`src/rtl/div_pkg.sv`:
```
// Shared constants and types for the sequential restoring divider.
package div_pkg;

   localparam int DIV_W = 64;
   localparam int CNT_W = $clog2(DIV_W);

   typedef enum logic [1:0] {
      IDLE,
      RUN,
      DONE
   } state_e;

endpackage

```
`src/rtl/div_step.sv`:
```
// One restoring-division step: shift in a dividend bit, subtract if it fits.
module div_step
   import div_pkg::*;
#(
   parameter int W = DIV_W
) (
   input  logic [W-1:0] r_i,
   input  logic         bit_i,
   input  logic [W-1:0] divisor_i,
   output logic [W-1:0] r_o,
   output logic         qbit_o
);

   logic [W:0] t;

   // T needs W+1 bits; the result is always below divisor so fits W bits
   assign t = {r_i, bit_i};

   always_comb begin
      r_o    = t[W-1:0];
      qbit_o = 1'b0;
      if (t >= {1'b0, divisor_i}) begin
         r_o    = W'(t - {1'b0, divisor_i});
         qbit_o = 1'b1;
      end
   end

endmodule

```
`src/rtl/div128x64_seq.sv`:
```
// 2W/W sequential restoring divider, one quotient bit per cycle.
// Define DIV_STICKY_EN to add the sticky (remainder != 0) output.
module div128x64_seq
   import div_pkg::*;
#(
   parameter int W = DIV_W
) (
   input  logic           clk,
   input  logic           rst_n,
   input  logic           in_valid,
   output logic           in_ready,
   input  logic [2*W-1:0] dividend,
   input  logic [W-1:0]   divisor,
   output logic           out_valid,
   input  logic           out_ready,
   output logic [W-1:0]   quotient,
   output logic [W-1:0]   remainder,
   output logic           err
`ifdef DIV_STICKY_EN
   ,
   output logic           sticky
`endif
);

   localparam int CW = $clog2(W);

   state_e state_q, state_d;

   logic [W-1:0]  r_q, r_d;
   logic [W-1:0]  sh_q, sh_d;
   logic [W-1:0]  dvs_q, dvs_d;
   logic [W-1:0]  quo_q, quo_d;
   logic [W-1:0]  rem_q, rem_d;
   logic          err_q, err_d;
   logic [CW-1:0] cnt_q, cnt_d;
   logic [W-1:0]  step_r;
   logic          step_qb;
`ifdef DIV_STICKY_EN
   logic          sticky_q, sticky_d;
`endif

   div_step #(.W(W)) u_step (
      .r_i       (r_q),
      .bit_i     (sh_q[W-1]),
      .divisor_i (dvs_q),
      .r_o       (step_r),
      .qbit_o    (step_qb)
   );

   always_comb begin
      state_d = state_q;
      r_d     = r_q;
      sh_d    = sh_q;
      dvs_d   = dvs_q;
      quo_d   = quo_q;
      rem_d   = rem_q;
      err_d   = err_q;
      cnt_d   = cnt_q;
`ifdef DIV_STICKY_EN
      sticky_d = sticky_q;
`endif
      unique case (state_q)
         IDLE: begin
            if (in_valid) begin
               if (divisor == '0 || dividend[2*W-1:W] >= divisor) begin
                  err_d   = 1'b1;
                  quo_d   = '1;
                  rem_d   = '0;
`ifdef DIV_STICKY_EN
                  sticky_d = 1'b0;
`endif
                  state_d = DONE;
               end else begin
                  r_d     = dividend[2*W-1:W];
                  sh_d    = dividend[W-1:0];
                  dvs_d   = divisor;
                  cnt_d   = CW'(W-1);
                  state_d = RUN;
               end
            end
         end
         RUN: begin
            // dividend bits leave at the top while quotient bits enter below
            r_d  = step_r;
            sh_d = {sh_q[W-2:0], step_qb};
            if (cnt_q == '0) begin
               quo_d   = {sh_q[W-2:0], step_qb};
               rem_d   = step_r;
               err_d   = 1'b0;
`ifdef DIV_STICKY_EN
               sticky_d = (step_r != '0);
`endif
               state_d = DONE;
            end else begin
               cnt_d = cnt_q - 1'b1;
            end
         end
         DONE: begin
            if (out_ready) state_d = IDLE;
         end
         default: state_d = IDLE;
      endcase
   end

   always_ff @(posedge clk) begin
      if (!rst_n) begin
         state_q <= IDLE;
         r_q     <= '0;
         sh_q    <= '0;
         dvs_q   <= '0;
         quo_q   <= '0;
         rem_q   <= '0;
         err_q   <= 1'b0;
         cnt_q   <= '0;
`ifdef DIV_STICKY_EN
         sticky_q <= 1'b0;
`endif
      end else begin
         state_q <= state_d;
         r_q     <= r_d;
         sh_q    <= sh_d;
         dvs_q   <= dvs_d;
         quo_q   <= quo_d;
         rem_q   <= rem_d;
         err_q   <= err_d;
         cnt_q   <= cnt_d;
`ifdef DIV_STICKY_EN
         sticky_q <= sticky_d;
`endif
      end
   end

   assign in_ready  = (state_q == IDLE);
   assign out_valid = (state_q == DONE);
   assign quotient  = quo_q;
   assign remainder = rem_q;
   assign err       = err_q;
`ifdef DIV_STICKY_EN
   assign sticky    = sticky_q;
`endif

endmodule

```
`config.mk`:
```
export PLATFORM = asap7
export DESIGN_NAME = div128x64_seq
export DESIGN_NICKNAME = d
export VERILOG_FILES = /design/src/rtl/div_pkg.sv /design/src/rtl/div_step.sv /design/src/rtl/div128x64_seq.sv
export SDC_FILE = /design/constraint.sdc
export NUM_CORES = 1
export LEC_CHECK = 0
export BUFFER_PORTS_ARGS = -buffer_cell BUFx2_ASAP7_75t_R
export CORE_UTILIZATION = 40
export CORNER = BC
export CTS_CLUSTER_SIZE = 30
export DETAILED_ROUTE_END_ITERATION = 16
export HOLD_SLACK_MARGIN = 6.0
export PLACE_DENSITY_LB_ADDON = 0.05
export REMOVE_ABC_BUFFERS = 1
export SKIP_CTS_REPAIR_TIMING = 1
export SYNTH_ARGS = -nofsm -noshare
export SYNTH_HDL_FRONTEND = slang
export SYNTH_HIERARCHICAL = 1
export SYNTH_MINIMUM_KEEP_SIZE = 0
export SYNTH_SLANG_ARGS = --single-unit
```
`constraint.sdc`:
```
# times in ps, capacitances in fF
create_clock -name clk -period 360 [get_ports clk]
set_input_delay 18 -clock clk [delete_from_list [all_inputs] [get_ports clk]]
set_output_delay 18 -clock clk [all_outputs]
set_load 10 [all_outputs]
```
==> results.md, run 1 <==
Outcome:
- The run finished, with violations left.
- The checks that failed: setup timing.

Die:
- The row count is 108.
- The floorplan step defined a core boundary enclosing 858 um^2.
- The number of top-level pins is 327.
- The width of the die is 31.5 um.
- The area enclosed by the die boundary is 990 um^2.
- The initial utilization of the core area, before any placement, comes to 0.405.
- The die is 31.5 um tall.

Detailed routing:
- The average via count per standard cell is 7.30.
- The first TritonRoute pass finished after 5 iterations.
- The count of routing violations after the opening detailed-route iteration is 675.
- Summing over every cut layer, the via total after detailed routing is 31900.
- After detailed routing, the total wire length is 10800 um.
- The detail route stage leaves a number of antenna-violating nets equal to 0.
- The remaining routing DRC violations is 0.
- The per-cell routed wire length is 2.47 um.

GRT:
- The first global-routing pass estimated 15100 um of wire.
- The M4 capacity usage during global routing is 0.0272.
- The layer flagged by global routing as most heavily used is M2.
- Summed over all layers, the global routing overflow is 0.
- For this run, global-route usage on M2 was measured as 0.284.
- The global routing usage summed across all routing layers is 0.120.
- The via count of the first global-routing pass was 26300.
- In the global route stage, M3 resource usage came out at 0.242.
- The largest net degree at the start of global routing is 135.

Worst setup path:
- Walking the worst path, the cells encountered are INVx1, INVx1, AND2x2, FAx1, MAJx2, OA211x2, OA21x2, OA21x2, OA211x2, OA211x2, OA21x2, OA21x2, OA21x2, XOR2x2, AND3x1, AND3x1, AO21x1.
- The nature of the critical path startpoint is a flip-flop.
- Of all nets on the critical path, the largest fanout is 3.
- The critical path arrival is 425 ps.
- The critical path class is flip-flop to flip-flop.
- The startpoint identified for the worst register-to-register timing path is sh_q[63].
- STA puts the critical path data required time at 424 ps.
- The cell occurring most often along the worst timing path is OA21x2_ASAP7_75t_R.
- The slack of the worst reg-to-reg path is -0.4 ps.
- The endpoint of the worst register-to-register path is remainder[56].
- The depth of the most critical reg-to-reg path is 17.
- The number of buffers and inverters on the critical path is 2.
- The highest-delay cell along the critical path is DFFHQNx1_ASAP7_75t_R.
- The longest individual stage delay on the worst path is 36 ps.
- The kind of end point of the critical path is a flip-flop.
- The family with the most delay on the worst path is compound AO/OA/AOI/OAI gates.

Logic synthesis:
- The area share of xor/xnor cells in the synthesized design is 0.0918.
- Counting flops and latches in the post-synthesis netlist gives 329.
- Of all flip-flops after synthesis, the portion carrying an async set or reset was 0.
- The most numerous cell in the Yosys netlist is INVx1_ASAP7_75t_R.
- Of the post-synthesis cell area, the dominant cell type holds 0.276.
- Of all cell types, the one taking the most synthesized area is DFFHQNx1_ASAP7_75t_R.
- For this run, the number of Yosys warnings is 33.
- The share of synthesized area occupied by flip-flops and latches is 0.276.
- By area the synthesized netlist is led by DFFHQNx1_ASAP7_75t_R (28%), OA21x2_ASAP7_75t_R (7.7%), XNOR2x2_ASAP7_75t_R (6.9%).
- The number of standard cells after synthesis is 2992.
- After synthesis, the largest family of logic cells by area is compound AO/OA/AOI/OAI gates.
- Of the total synthesized cell area, the portion taken by AND, OR, NAND and NOR gates is 0.221.
- Summing every instance area after synthesis gives 347 um^2.
- The post-synthesis share of cell area spent on full adders, half adders and majority gates is 0.0270.
- The per-instance average area after synthesis is 0.116 um^2.
- Among all flip-flop cells after synthesis, the most frequent one is DFFHQNx1_ASAP7_75t_R.
- The area fraction in compound gates after synthesis is 0.275.
- After synthesis, the most frequently instantiated cells are INVx1_ASAP7_75t_R (513), DFFHQNx1_ASAP7_75t_R (329), OA21x2_ASAP7_75t_R (262).
- The count of different cell masters after synthesis is 50.

Power and ir drop:
- The power density relative to cell area is 19400 nW/um^2.
- Summed over all cells, the static leakage comes to 316 nW.
- The worst-case IR drop observed on VDD is 6.13 mV.

Hold path:
- The end point of the worst hold path is r_q[2].
- The startpoint identified for the worst hold timing path is dividend[66].
- The type of the worst min-delay path is input port to flip-flop.
- Counting instances, the worst hold path has a depth of 6.

Placement:
- The count of buffers added on input and output ports is 326.
- At the end of routability-driven placement, the weighted congestion stood at 0.598.
- The post-DP HPWL is 7630 um.
- The cell area reported after detailed placement is 385 um^2.
- In this run, placement finished with an instance count of 3611.

CTS:
- The root buffer cell chosen for the clock tree is BUFx8_ASAP7_75t_R.
- In this run the deepest clock path goes through 3 buffers.
- In this run the number of H-tree levels came out at 1.
- TritonCTS built the clock tree.
- The number of sinks driven by the clock tree is 329.
- The insertion delay to the later sink of the worst-skew pair is 74 ps.
- After clock tree synthesis, the clock-pin slew on the worst setup and hold paths is 16 ps.
- The total CTS buffers is 20.

STA:
- Setup repair after global routing could not meet its margin everywhere.
- The final worst clock skew is 9.12 ps.
- In the finished design, the share of the clock period the worst path needs comes to 1.00.
- The actual slew at the worst max-slew pin is 197 ps.
- The smallest clock period supported by the final layout is computed as 360 ps.
- In this run the tightest slew margin relative to its limit is 0.386.
- The total count of max-transition violations in the final report is 0.
- After layout, the worst setup slack is -0.385 ps.
- The number of hold violations in the final report was 0.
- Static timing analysis puts the maximum clock frequency at 2770 MHz.
- Setup violations remaining at the end of the flow were counted as 1.

Final layout:
- The layout overhead on the synthesized area is 29.1%.
- The fraction of final layout cells with drive strength greater than 1 is 0.556.
- The finished cells cover 448 um^2.
- The fill cell instance count of the final layout is 4888.
- The count of antenna diodes in the layout is 0.
- The final layout contains 4283 nets.
- After the flow finishes, the layout carries non-filler instances totaling 4370.

Flow run:
- The max capacitance violation total is 0.
cell type report:
class                           count  area, um^2  area share
Tap cell                          271        7.90      0.0176
Clock buffer                       30        8.05      0.0179
Inverter                          515        22.8      0.0509
Multi-Input combinational cell   1954         215       0.479
Clock inverter                      5       0.700     0.00156
Timing Repair Buffer             1266        98.2       0.219
Sequential cell                   329        95.9       0.214
power breakdown:
| part | switching [mW] | internal (mW) |
|---|---|---|
| Combinational | 2.80 | 2.80 |
| Clock | 0.552 | 0.640 |
| Sequential | 0.0803 | 1.81 |
| Total | 3.43 | 5.25 |
worst max path at each step:
stage | cells after the start | start | slack (ps) | end
after CTS | 17 | sh_q[63] | -3 | remainder[56]
after global placement | 17 | sh_q[63] | -6 | remainder[56]
after floorplan | 6 | state_q[1] | -425 | dvs_q[0]
final | 17 | sh_q[63] | -0.4 | remainder[56]
after detailed placement | 17 | sh_q[63] | -6 | remainder[56]
after global routing | 17 | sh_q[63] | -11 | remainder[56]
registers in the layout, summed over array words and instances, names as in the netlist:
register,flops
cnt_q,6
dvs_q,64
err,1
quotient,64
r_q,64
remainder,64
sh_q,64
state_q,2
worst register-to-register path, delay by kind of cell (launching register included):
family                     cells  stage delay, ps
and+or+nand+nor                3              55
xor gates and xnor gates       1              23
adders and majority gates      2              42
AOI/OAI and AO/OA              9             181
DFF                            1              36
buffers and inverters          2              18
metal layers:
layer	wire, um	up-vias
M1	-	12300
M2	4270	17600
M3	5320	1758
M4	873	273
M5	346	2
M6	0	0
M7	0	-
cell usage in the layout (no fill, tap or decap), types with 18 or more instances in the layout:
| master | n |
|---|---|
| DFFHQNx1_ASAP7_75t_R | 329 |
| OA221x2_ASAP7_75t_R | 31 |
| AND2x2_ASAP7_75t_R | 215 |
| OA211x2_ASAP7_75t_R | 134 |
| BUFx2_ASAP7_75t_R | 1035 |
| AO21x1_ASAP7_75t_R | 221 |
| BUFx6f_ASAP7_75t_R | 27 |
| AOI21x1_ASAP7_75t_R | 28 |
| MAJx2_ASAP7_75t_R | 70 |
| XNOR2x2_ASAP7_75t_R | 149 |
| AND3x1_ASAP7_75t_R | 224 |
| AO221x1_ASAP7_75t_R | 43 |
| INVx1_ASAP7_75t_R | 497 |
| AO22x1_ASAP7_75t_R | 18 |
| BUFx3_ASAP7_75t_R | 200 |
| NAND2x1_ASAP7_75t_R | 80 |
| OR2x2_ASAP7_75t_R | 27 |
| AND4x1_ASAP7_75t_R | 49 |
| XNOR2x1_ASAP7_75t_R | 42 |
| OR3x1_ASAP7_75t_R | 205 |
| OA21x2_ASAP7_75t_R | 262 |
cell families (layout without fill, tap and decap cells):
kind of cell / Yosys count / count (layout)
adder cells (fa/ha/maj): 71 / 71
AO/OA/AOI/OAI: 831 / 831
XOR/XNOR: 195 / 195
AND/OR/NAND/NOR: 857 / 857
flip-flops: 329 / 329
buffers and inverters: 709 / 1816
metrics by stage:
stage	setup TNS (ps)	util	setup slack (ps)	power (mW)	hold WS, ps
after CTS	-5.07	0.459	-2.83	8.32	-43.8
final	-0.385	0.523	-0.385	8.68	9.77
after global placement	-8.98	0.448	-5.78	7.14	38.8
after global routing	-69.3	0.523	-11.0	8.95	5.76
after detailed placement	-11.3	0.448	-6.17	7.14	38.6
after floorplan	-108183	-	-425	6.09	18.2
Note: power is estimated with default switching activity, not from simulation.
==> run 2, diff against run 1 <==
- SYNTH_HIERARCHICAL: 1 -> not set
- SYNTH_MINIMUM_KEEP_SIZE: 0 -> not set
==> run 2 against run 1 <==
  * Area after synthesis decreased by 1.6%
  * Fmax increased by 1.1%
  * Count of clock-buffer cells in the layout decreased by 1
  * Critical path depth decreased by 4
  * The flow now finishes without violations
  * Final area decreased by 5.5%
  * First-iteration DRC count increased by 2.7%
  * Non-clock buffer count decreased by 241
  * Wire length increased by 0.32%
  * Global-route usage increased by 0.46 points
  * Synthesized cell count decreased by 4.4%
==> results.md, run 2 <==
Detailed routing:
- For this block, the initial DRC count from the detailed router was 693.
- The detailed router placed 31400 vias in this run.
- The post-route antenna net violation count is 0.
- The number of detailed-routing iterations run before antenna repair is 4.
- The routed wire length is 10800 um.
- The per-cell routed wire length is 2.71 um.
- The remaining routing DRC violations is 0.
- The average via count per standard cell is 7.84.

Logic synthesis:
- Sorting the synthesized cells by area gives the leading types as DFFHQNx1_ASAP7_75t_R (28%), OA211x2_ASAP7_75t_R (11%), AO21x1_ASAP7_75t_R (7.0%).
- The fraction of registers with async set/reset is 0.
- The number of flip-flops and latches in the synthesized netlist is 329.
- Sorting the synthesized cells by how often they occur yields INVx1_ASAP7_75t_R (379), DFFHQNx1_ASAP7_75t_R (329), OA211x2_ASAP7_75t_R (323).
- The average instance in the mapped netlist occupies 0.119 um^2.
- The cell count after synthesis came out at 2860.
- After synthesis the cells add up to 342 um^2.
- For this run, the register share of the synthesized area comes to 0.281.
- The count of different cell masters after synthesis is 46.
- In the synthesized netlist the dominant register cell turns out to be DFFHQNx1_ASAP7_75t_R.
- The share of synthesized area in the top cell type comes to 0.281.
- The largest total area in the synthesized netlist belongs to DFFHQNx1_ASAP7_75t_R.
- The yosys synthesis warning count is 1.
- Among all cell types in the netlist, the one instantiated most often is INVx1_ASAP7_75t_R.

Worst setup path:
- The nature of the critical path startpoint is a flip-flop.
- The highest-delay cell along the critical path is DFFHQNx1_ASAP7_75t_R.
- The worst setup path is of the flip-flop to flip-flop kind.
- Traced cell by cell, the critical path runs through INVx1, AND2x2, FAx1, MAJx2, OA211x2, OA211x2, OR2x2, AO221x1, AO221x1, XOR2x2, AND3x1, OAI21x1, AOI221x1.
- The number of buffers and inverters on the critical path is 1.
- The highest fanout seen on the critical path is 4.
- The largest single stage delay on the critical path is 39 ps.
- Among cell families on the critical path, the largest total delay comes from compound AO/OA/AOI/OAI gates.
- The kind of end point of the critical path is a flip-flop.
- The critical path arrival is 413 ps.
- The required time at the endpoint of the critical path is 417 ps.

GRT:
- Across every metal layer, demand over resource in global routing totals 0.124.
- After global routing the overflow that remains totals 0.
- The via count of the first global-routing pass is 25700.
- The first-pass GRT wire length is 15200 um.
- The largest net degree at the start of global routing is 94.

CTS:
- The cell sitting at the root of the clock tree is a BUFx8_ASAP7_75t_R.
- The tree built by TritonCTS fans out to 329 sinks.
- In this run, CTS created clock tree buffers numbering 20.
- Clock-pin slew was measured on the worst setup and hold paths at 15 ps.
- The number of buffers between clock root and the deepest sink is 3.
- The level count of the clock H-tree is 1.
- The insertion delay to the later sink of the worst-skew pair is 77 ps.
- The TritonCTS clock tree is built.

STA:
- The number of hold violations in the final report was 0.
- Static timing analysis puts the maximum clock frequency at 2810 MHz.
- The clock arrives with 10.8 ps of skew.
- The total count of max-transition violations in the final report came to 0.
- For the finished layout, the period the worst path requires is 356 ps.
- At the pin with the least slew margin, the transition time is 218 ps.
- The final-report setup violation count is 0.
- The worst relative slew slack is 0.320.
- Of the available clock period, the critical path in the final layout requires 0.990.
- The post-route worst hold slack is 7.33 ps.
- Setup repair after global routing could not meet its margin everywhere.

Die:
- For this configuration, the core starts out at a cell density of 0.406.
- The total area inside the core boundary comes to 842 um^2.
- The floorplan step defined a die boundary enclosing 975 um^2.
- In this run the horizontal extent of the chip is 31.2 um.
- The number of top-level pins is 327.
- The die is 31.2 um tall.
- The row count is 107.

Final layout:
- In the layout the commonest cells are BUFx2_ASAP7_75t_R (844), INVx1_ASAP7_75t_R (378), DFFHQNx1_ASAP7_75t_R (327).
- The fraction of final layout cells with drive strength greater than 1 is 0.558.
- The layout overhead on the synthesized area is 24.1%.
- In the final design database the tool counted 3917 nets.
- The final standard cell utilization of the core is 0.503.
- Leaving out fill and tap cells, the most frequent cell in the layout is BUFx2_ASAP7_75t_R.
- The count of antenna diodes in the layout is 0.
- The number of non-filler instances in the completed layout is 4002.

Placement:
- The post-DP HPWL is 8050 um.
- The routability congestion estimate is 0.614.
- The number of I/O port buffers is 326.
- The instance count after placement with tap cells included is 3442.

Hold path:
- The tightest min-delay check is of the input port to flip-flop type.

Power and ir drop:
- The share of total power dissipated in combinational logic is 0.603.
- The analysis attributes to net switching a power of 3.19 mW.
- The design draws 7.91 mW.
- The internal power summed over all cells is 4.72 mW.
- The worst IR drop on VDD is 5.79 mV.
- The net switching share of the total power is 0.403.
- The clock group share of total power is 0.151.
- The leakage component of the power is 283 nW.
- Dividing total power by cell area gives a power density of 18700 nW/um^2.
- Of the total power, registers draw 0.246.

Flow run:
- Across the run, the number of max-cap violations was 0.

Outcome:
- The run finished with clean final reports.
[run 2: cell count changes after synthesis, sizes merged, moves of 58 or more]
| cell | delta |
|---|---|
| AND3 | -58 |
| OR3 | -78 |
| OA211 | +189 |
| OA21 | -66 |
| INV | -136 |
| OR2 | +66 |
[run 2: tightest hold or removal path, stage by stage]
cell,delay (ps)
BUFx2_ASAP7_75t_R,10
BUFx2_ASAP7_75t_R,14
AO21x1_ASAP7_75t_R,13
AO21x1_ASAP7_75t_R,10
OA211x2_ASAP7_75t_R,16
[run 2: stage by stage]
step	cell area (um^2)	worst slack, ps	setup TNS [ps]
final	424	3.66	0
after detailed placement	377	-30.1	-3660
after global routing	424	-1.31	-1.31
after floorplan	327	-423	-108302
after CTS	386	3.02	0
after global placement	377	-27.9	-3297
[run 2: cell families (layout without fill, tap and decap cells)]
group,Yosys count,in the layout,synth area share
AO/OA/AOI/OAI,1038,1038,0.345
XOR/XNOR,164,164,0.0771
adder cells (fa/ha/maj),26,26,0.0102
buffers and inverters,566,1440,0.0908
flip-flops,329,329,0.281
AND/OR/NAND/NOR,737,737,0.196
[run 2: layout make-up]
cell class | instances | area, um^2
multi-input combinational | 1965 | 215
tap | 268 | 7.81
sequential | 329 | 96.0
clock buffer | 29 | 8.00
timing repair buffer | 1025 | 79.7
inverter | 379 | 16.6
clock inverter | 7 | 0.889
fill | 4636 | 419
[run 2: power groups by stage]
stage	combinational, mW	clock, mW	sequential [mW]
after floorplan	3.65	0	2.01
after global placement	4.55	0	1.99
after detailed placement	4.55	0	1.99
after CTS	4.57	1.21	1.95
after global routing	4.92	1.24	1.96
final	4.77	1.20	1.95
[run 2: worst paths after layout]
check	from	endpoint	slack, ps	cells past startpoint
worst max-delay path	dvs_q[0]	r_q[62]	4	13
worst min-delay path	dividend[76]	r_q[12]	7	5
worst max register to register	dvs_q[0]	r_q[62]	4	13
worst min register to register	remainder[32]	remainder[32]	42	1
[run 2: routing by layer]
metal | GRT usage | wire length (um) | up-vias
M1 | - | - | 11800
M2 | 0.299 | 4310 | 17400
M3 | 0.256 | 5300 | 1955
M4 | 0.0225 | 905 | 264
M5 | 0.0235 | 333 | 0
M6 | 0 | 0 | 0
M7 | 0 | 0 | -
==> run 3, diff against run 2 <==
- CORE_MARGIN: not set -> 0.75
==> run 3 against run 2 <==
  * Register-to-register slack about the same
  * Count of clock-buffer cells in the layout grew 1
  * Worst hold slack better by 0.51 ps
  * Highest routed layer is now M6
  * Non-clock buffer count down 12
  * Die area fell by 3.2%
  * First-iteration DRC count decreased by 9.7%
  * Largest power group unchanged
  * Final area decreased by 0.40%
  * Clock power shrank 6%
==> results.md, run 3 (same netlist as run 2, synthesis figures left out) <==
Worst setup path:
- For this run, the slowest stage of the critical path takes 38 ps.
- On the critical path, the stage with the largest delay is an instance of DFFHQNx1_ASAP7_75t_R.
- Data on the critical path arrives at its endpoint at 415 ps.
- The count of buffer and inverter cells on the critical path is 1.
- STA classifies the critical path endpoint as a flip-flop.
- Across all register-to-register paths, the minimum setup slack is 3 ps.
- In this run the worst path has a maximum fanout of 4.
- The critical path class is flip-flop to flip-flop.
- The worst setup path is launched from a flip-flop.
- Data on the critical path is required at its endpoint by 418 ps.
- The critical path goes through INVx1, AND2x2, FAx1, MAJx2, OA211x2, OA211x2, OR2x2, AO221x1, AO221x1, XOR2x2, AND3x1, OAI21x1, AOI221x1.
- The family with the most delay on the worst path is compound AO/OA/AOI/OAI gates.

CTS:
- The later pin in the worst-skew pair is clocked with a latency of 76 ps.
- In this run the deepest clock path goes through 3 buffers.
- The number of clock buffers added by TritonCTS is 20.
- The clock tree root driver cell is BUFx8_ASAP7_75t_R.
- The TritonCTS clock tree is built.
- After clock tree synthesis, the clock-pin slew on the worst setup and hold paths is 16 ps.
- The level count of the clock H-tree is 1.
- For this design, the sink count on the clock tree is 329.

Die:
- The floorplan step defined a die boundary enclosing 944 um^2.
- The region available for standard cell placement spans 852 um^2.
- Measured along the y axis, the die boundary spans 30.7 um.
- The number of top-level pins is 327.
- The initial utilization of the core area, before any placement, comes to 0.401.
- The row count is 108.
- Measured along the x axis, the die boundary spans 30.7 um.

STA:
- Headroom to the max-slew limit came out at 0.218.
- Setup repair after global routing left no endpoint under its margin.
- The worst path in the final design needs a cycle of 357 ps, including I/O delays and setup.
- Dividing the final minimum period by the clock period gives 0.990.
- The maximum achievable frequency is 2800 MHz.
- The post-route worst hold slack is 7.84 ps.
- The total count of max-transition violations in the final report came to 0.
- The worst path setup slack after routing is 3.49 ps.
- The final setup TNS is 0 ps.
- For the final database, setup skew stands at 9.51 ps.
- The number of hold violations in the final report was 0.
- Setup violations remaining at the end of the flow were counted as 0.
- For the pin with the worst max-slew slack, the measured transition is 250 ps.

Final layout:
- The most common cell after layout, fill and taps aside is BUFx2_ASAP7_75t_R.
- In the final layout, the share of cells above drive strength 1 is 0.556.
- For this run, the post-layout net count is 3905.
- The count of antenna diodes in the layout is 0.
- The top cell types in the final layout, fill and taps aside, are BUFx2_ASAP7_75t_R (853), INVx1_ASAP7_75t_R (378), DFFHQNx1_ASAP7_75t_R (328).
- Excluding fillers, the count of instances in the completed layout stands at 3993.
- The fill cell instance count of the final layout is 4775.
- Relative to the synthesized area, the layout overhead comes to 23.6%.

GRT:
- Summed over all layers, the global routing overflow is 0.
- The via count of the first global-routing pass is 26000.
- The first-pass GRT wire length is 15200 um.
- The largest net degree at the start of global routing is 78.
- Across every metal layer, demand over resource in global routing totals 0.129.

Power and ir drop:
- The power density relative to cell area is 18500 nW/um^2.
- The worst IR drop on VDD is 6.20 mV.
- The leakage component of the power is 280 nW.

Placement:
- After detailed placement, the design holds a cell count of 3431.
- Prior to clock tree synthesis, the placed netlist has a worst setup slack of -45.3 ps.
- The number of I/O port buffers is 326.
- Once detailed placement completed, the half-perimeter wirelength came to 7970 um.
- Routability-driven placement finished with a final weighted congestion of 0.607.

Detailed routing:
- The count of routing violations after the opening detailed-route iteration is 626.
- In this run the remaining antenna-violating nets after routing total 0.
- The first detailed-routing pass took 5 iterations.
- The routed wire length is 10900 um.
- Detailed routing inserted a total of 31400 vias.
- The per-cell routed wire length is 2.72 um.
- After detailed routing, the number of remaining DRC violations is 0.
- In the routed layout, each cell is associated on average with a via count of 7.87.

Outcome:
- The run finished with clean final reports.

Hold path:
- The type of the worst min-delay path is input port to flip-flop.

Flow run:
- The max capacitance violation total is 0.
==> run 3: metrics by stage <==
step	utilization	total power [mW]	instance area, um^2
floorplan	-	5.67	327
global placement	0.441	6.52	375
detailed placement	0.441	6.53	375
CTS	0.451	7.64	384
global route	0.496	8.02	422
finish	0.496	7.81	422
==> run 3: layout make-up <==
cell class | count | area (um^2) | share of cell area
multi-input cells | 1965 | 215 | 0.509
flip-flops and latches | 329 | 96.0 | 0.227
repair buffers | 1013 | 78.4 | 0.186
inverters | 379 | 16.6 | 0.0393
well taps | 271 | 7.90 | 0.0187
clock buffers | 30 | 7.41 | 0.0175
clock inverters | 6 | 1.02 | 0.00242
==> run 3: tightest hold or removal path, delay by kind of cell <==
| kind | cells | cell delay, ps |
|---|---|---|
| AND/OR/NAND/NOR | 1 | 12 |
| buffers and inverters | 2 | 23 |
| AO/OA/AOI/OAI | 2 | 27 |
==> run 3: per-layer routing <==
layer | vias to the layer above | GRT usage | wire (um)
M7 | - | 0 | 0
M6 | 0 | 0 | 1
M5 | 4 | 0.0204 | 238
M4 | 262 | 0.0230 | 822
M3 | 1812 | 0.280 | 5540
M2 | 17600 | 0.298 | 4260
M1 | 11800 | - | -
==> run 3: path summary, 6_finish.rpt <==
check,from,end,depth (start not counted)
setup / recovery,dvs_q[0],r_q[62],13
hold reg to reg,remainder[32],remainder[32],1
hold / removal,dividend[18],sh_q[18],5
setup reg to reg,dvs_q[0],r_q[62],13
==> run 3: power by group <==
group          total (mW)  switching, mW  internal, mW  leakage, nW
Clock                1.13          0.544         0.583         7.72
Sequential           1.95          0.159          1.79         53.3
Combinational        4.74           2.48          2.26          219
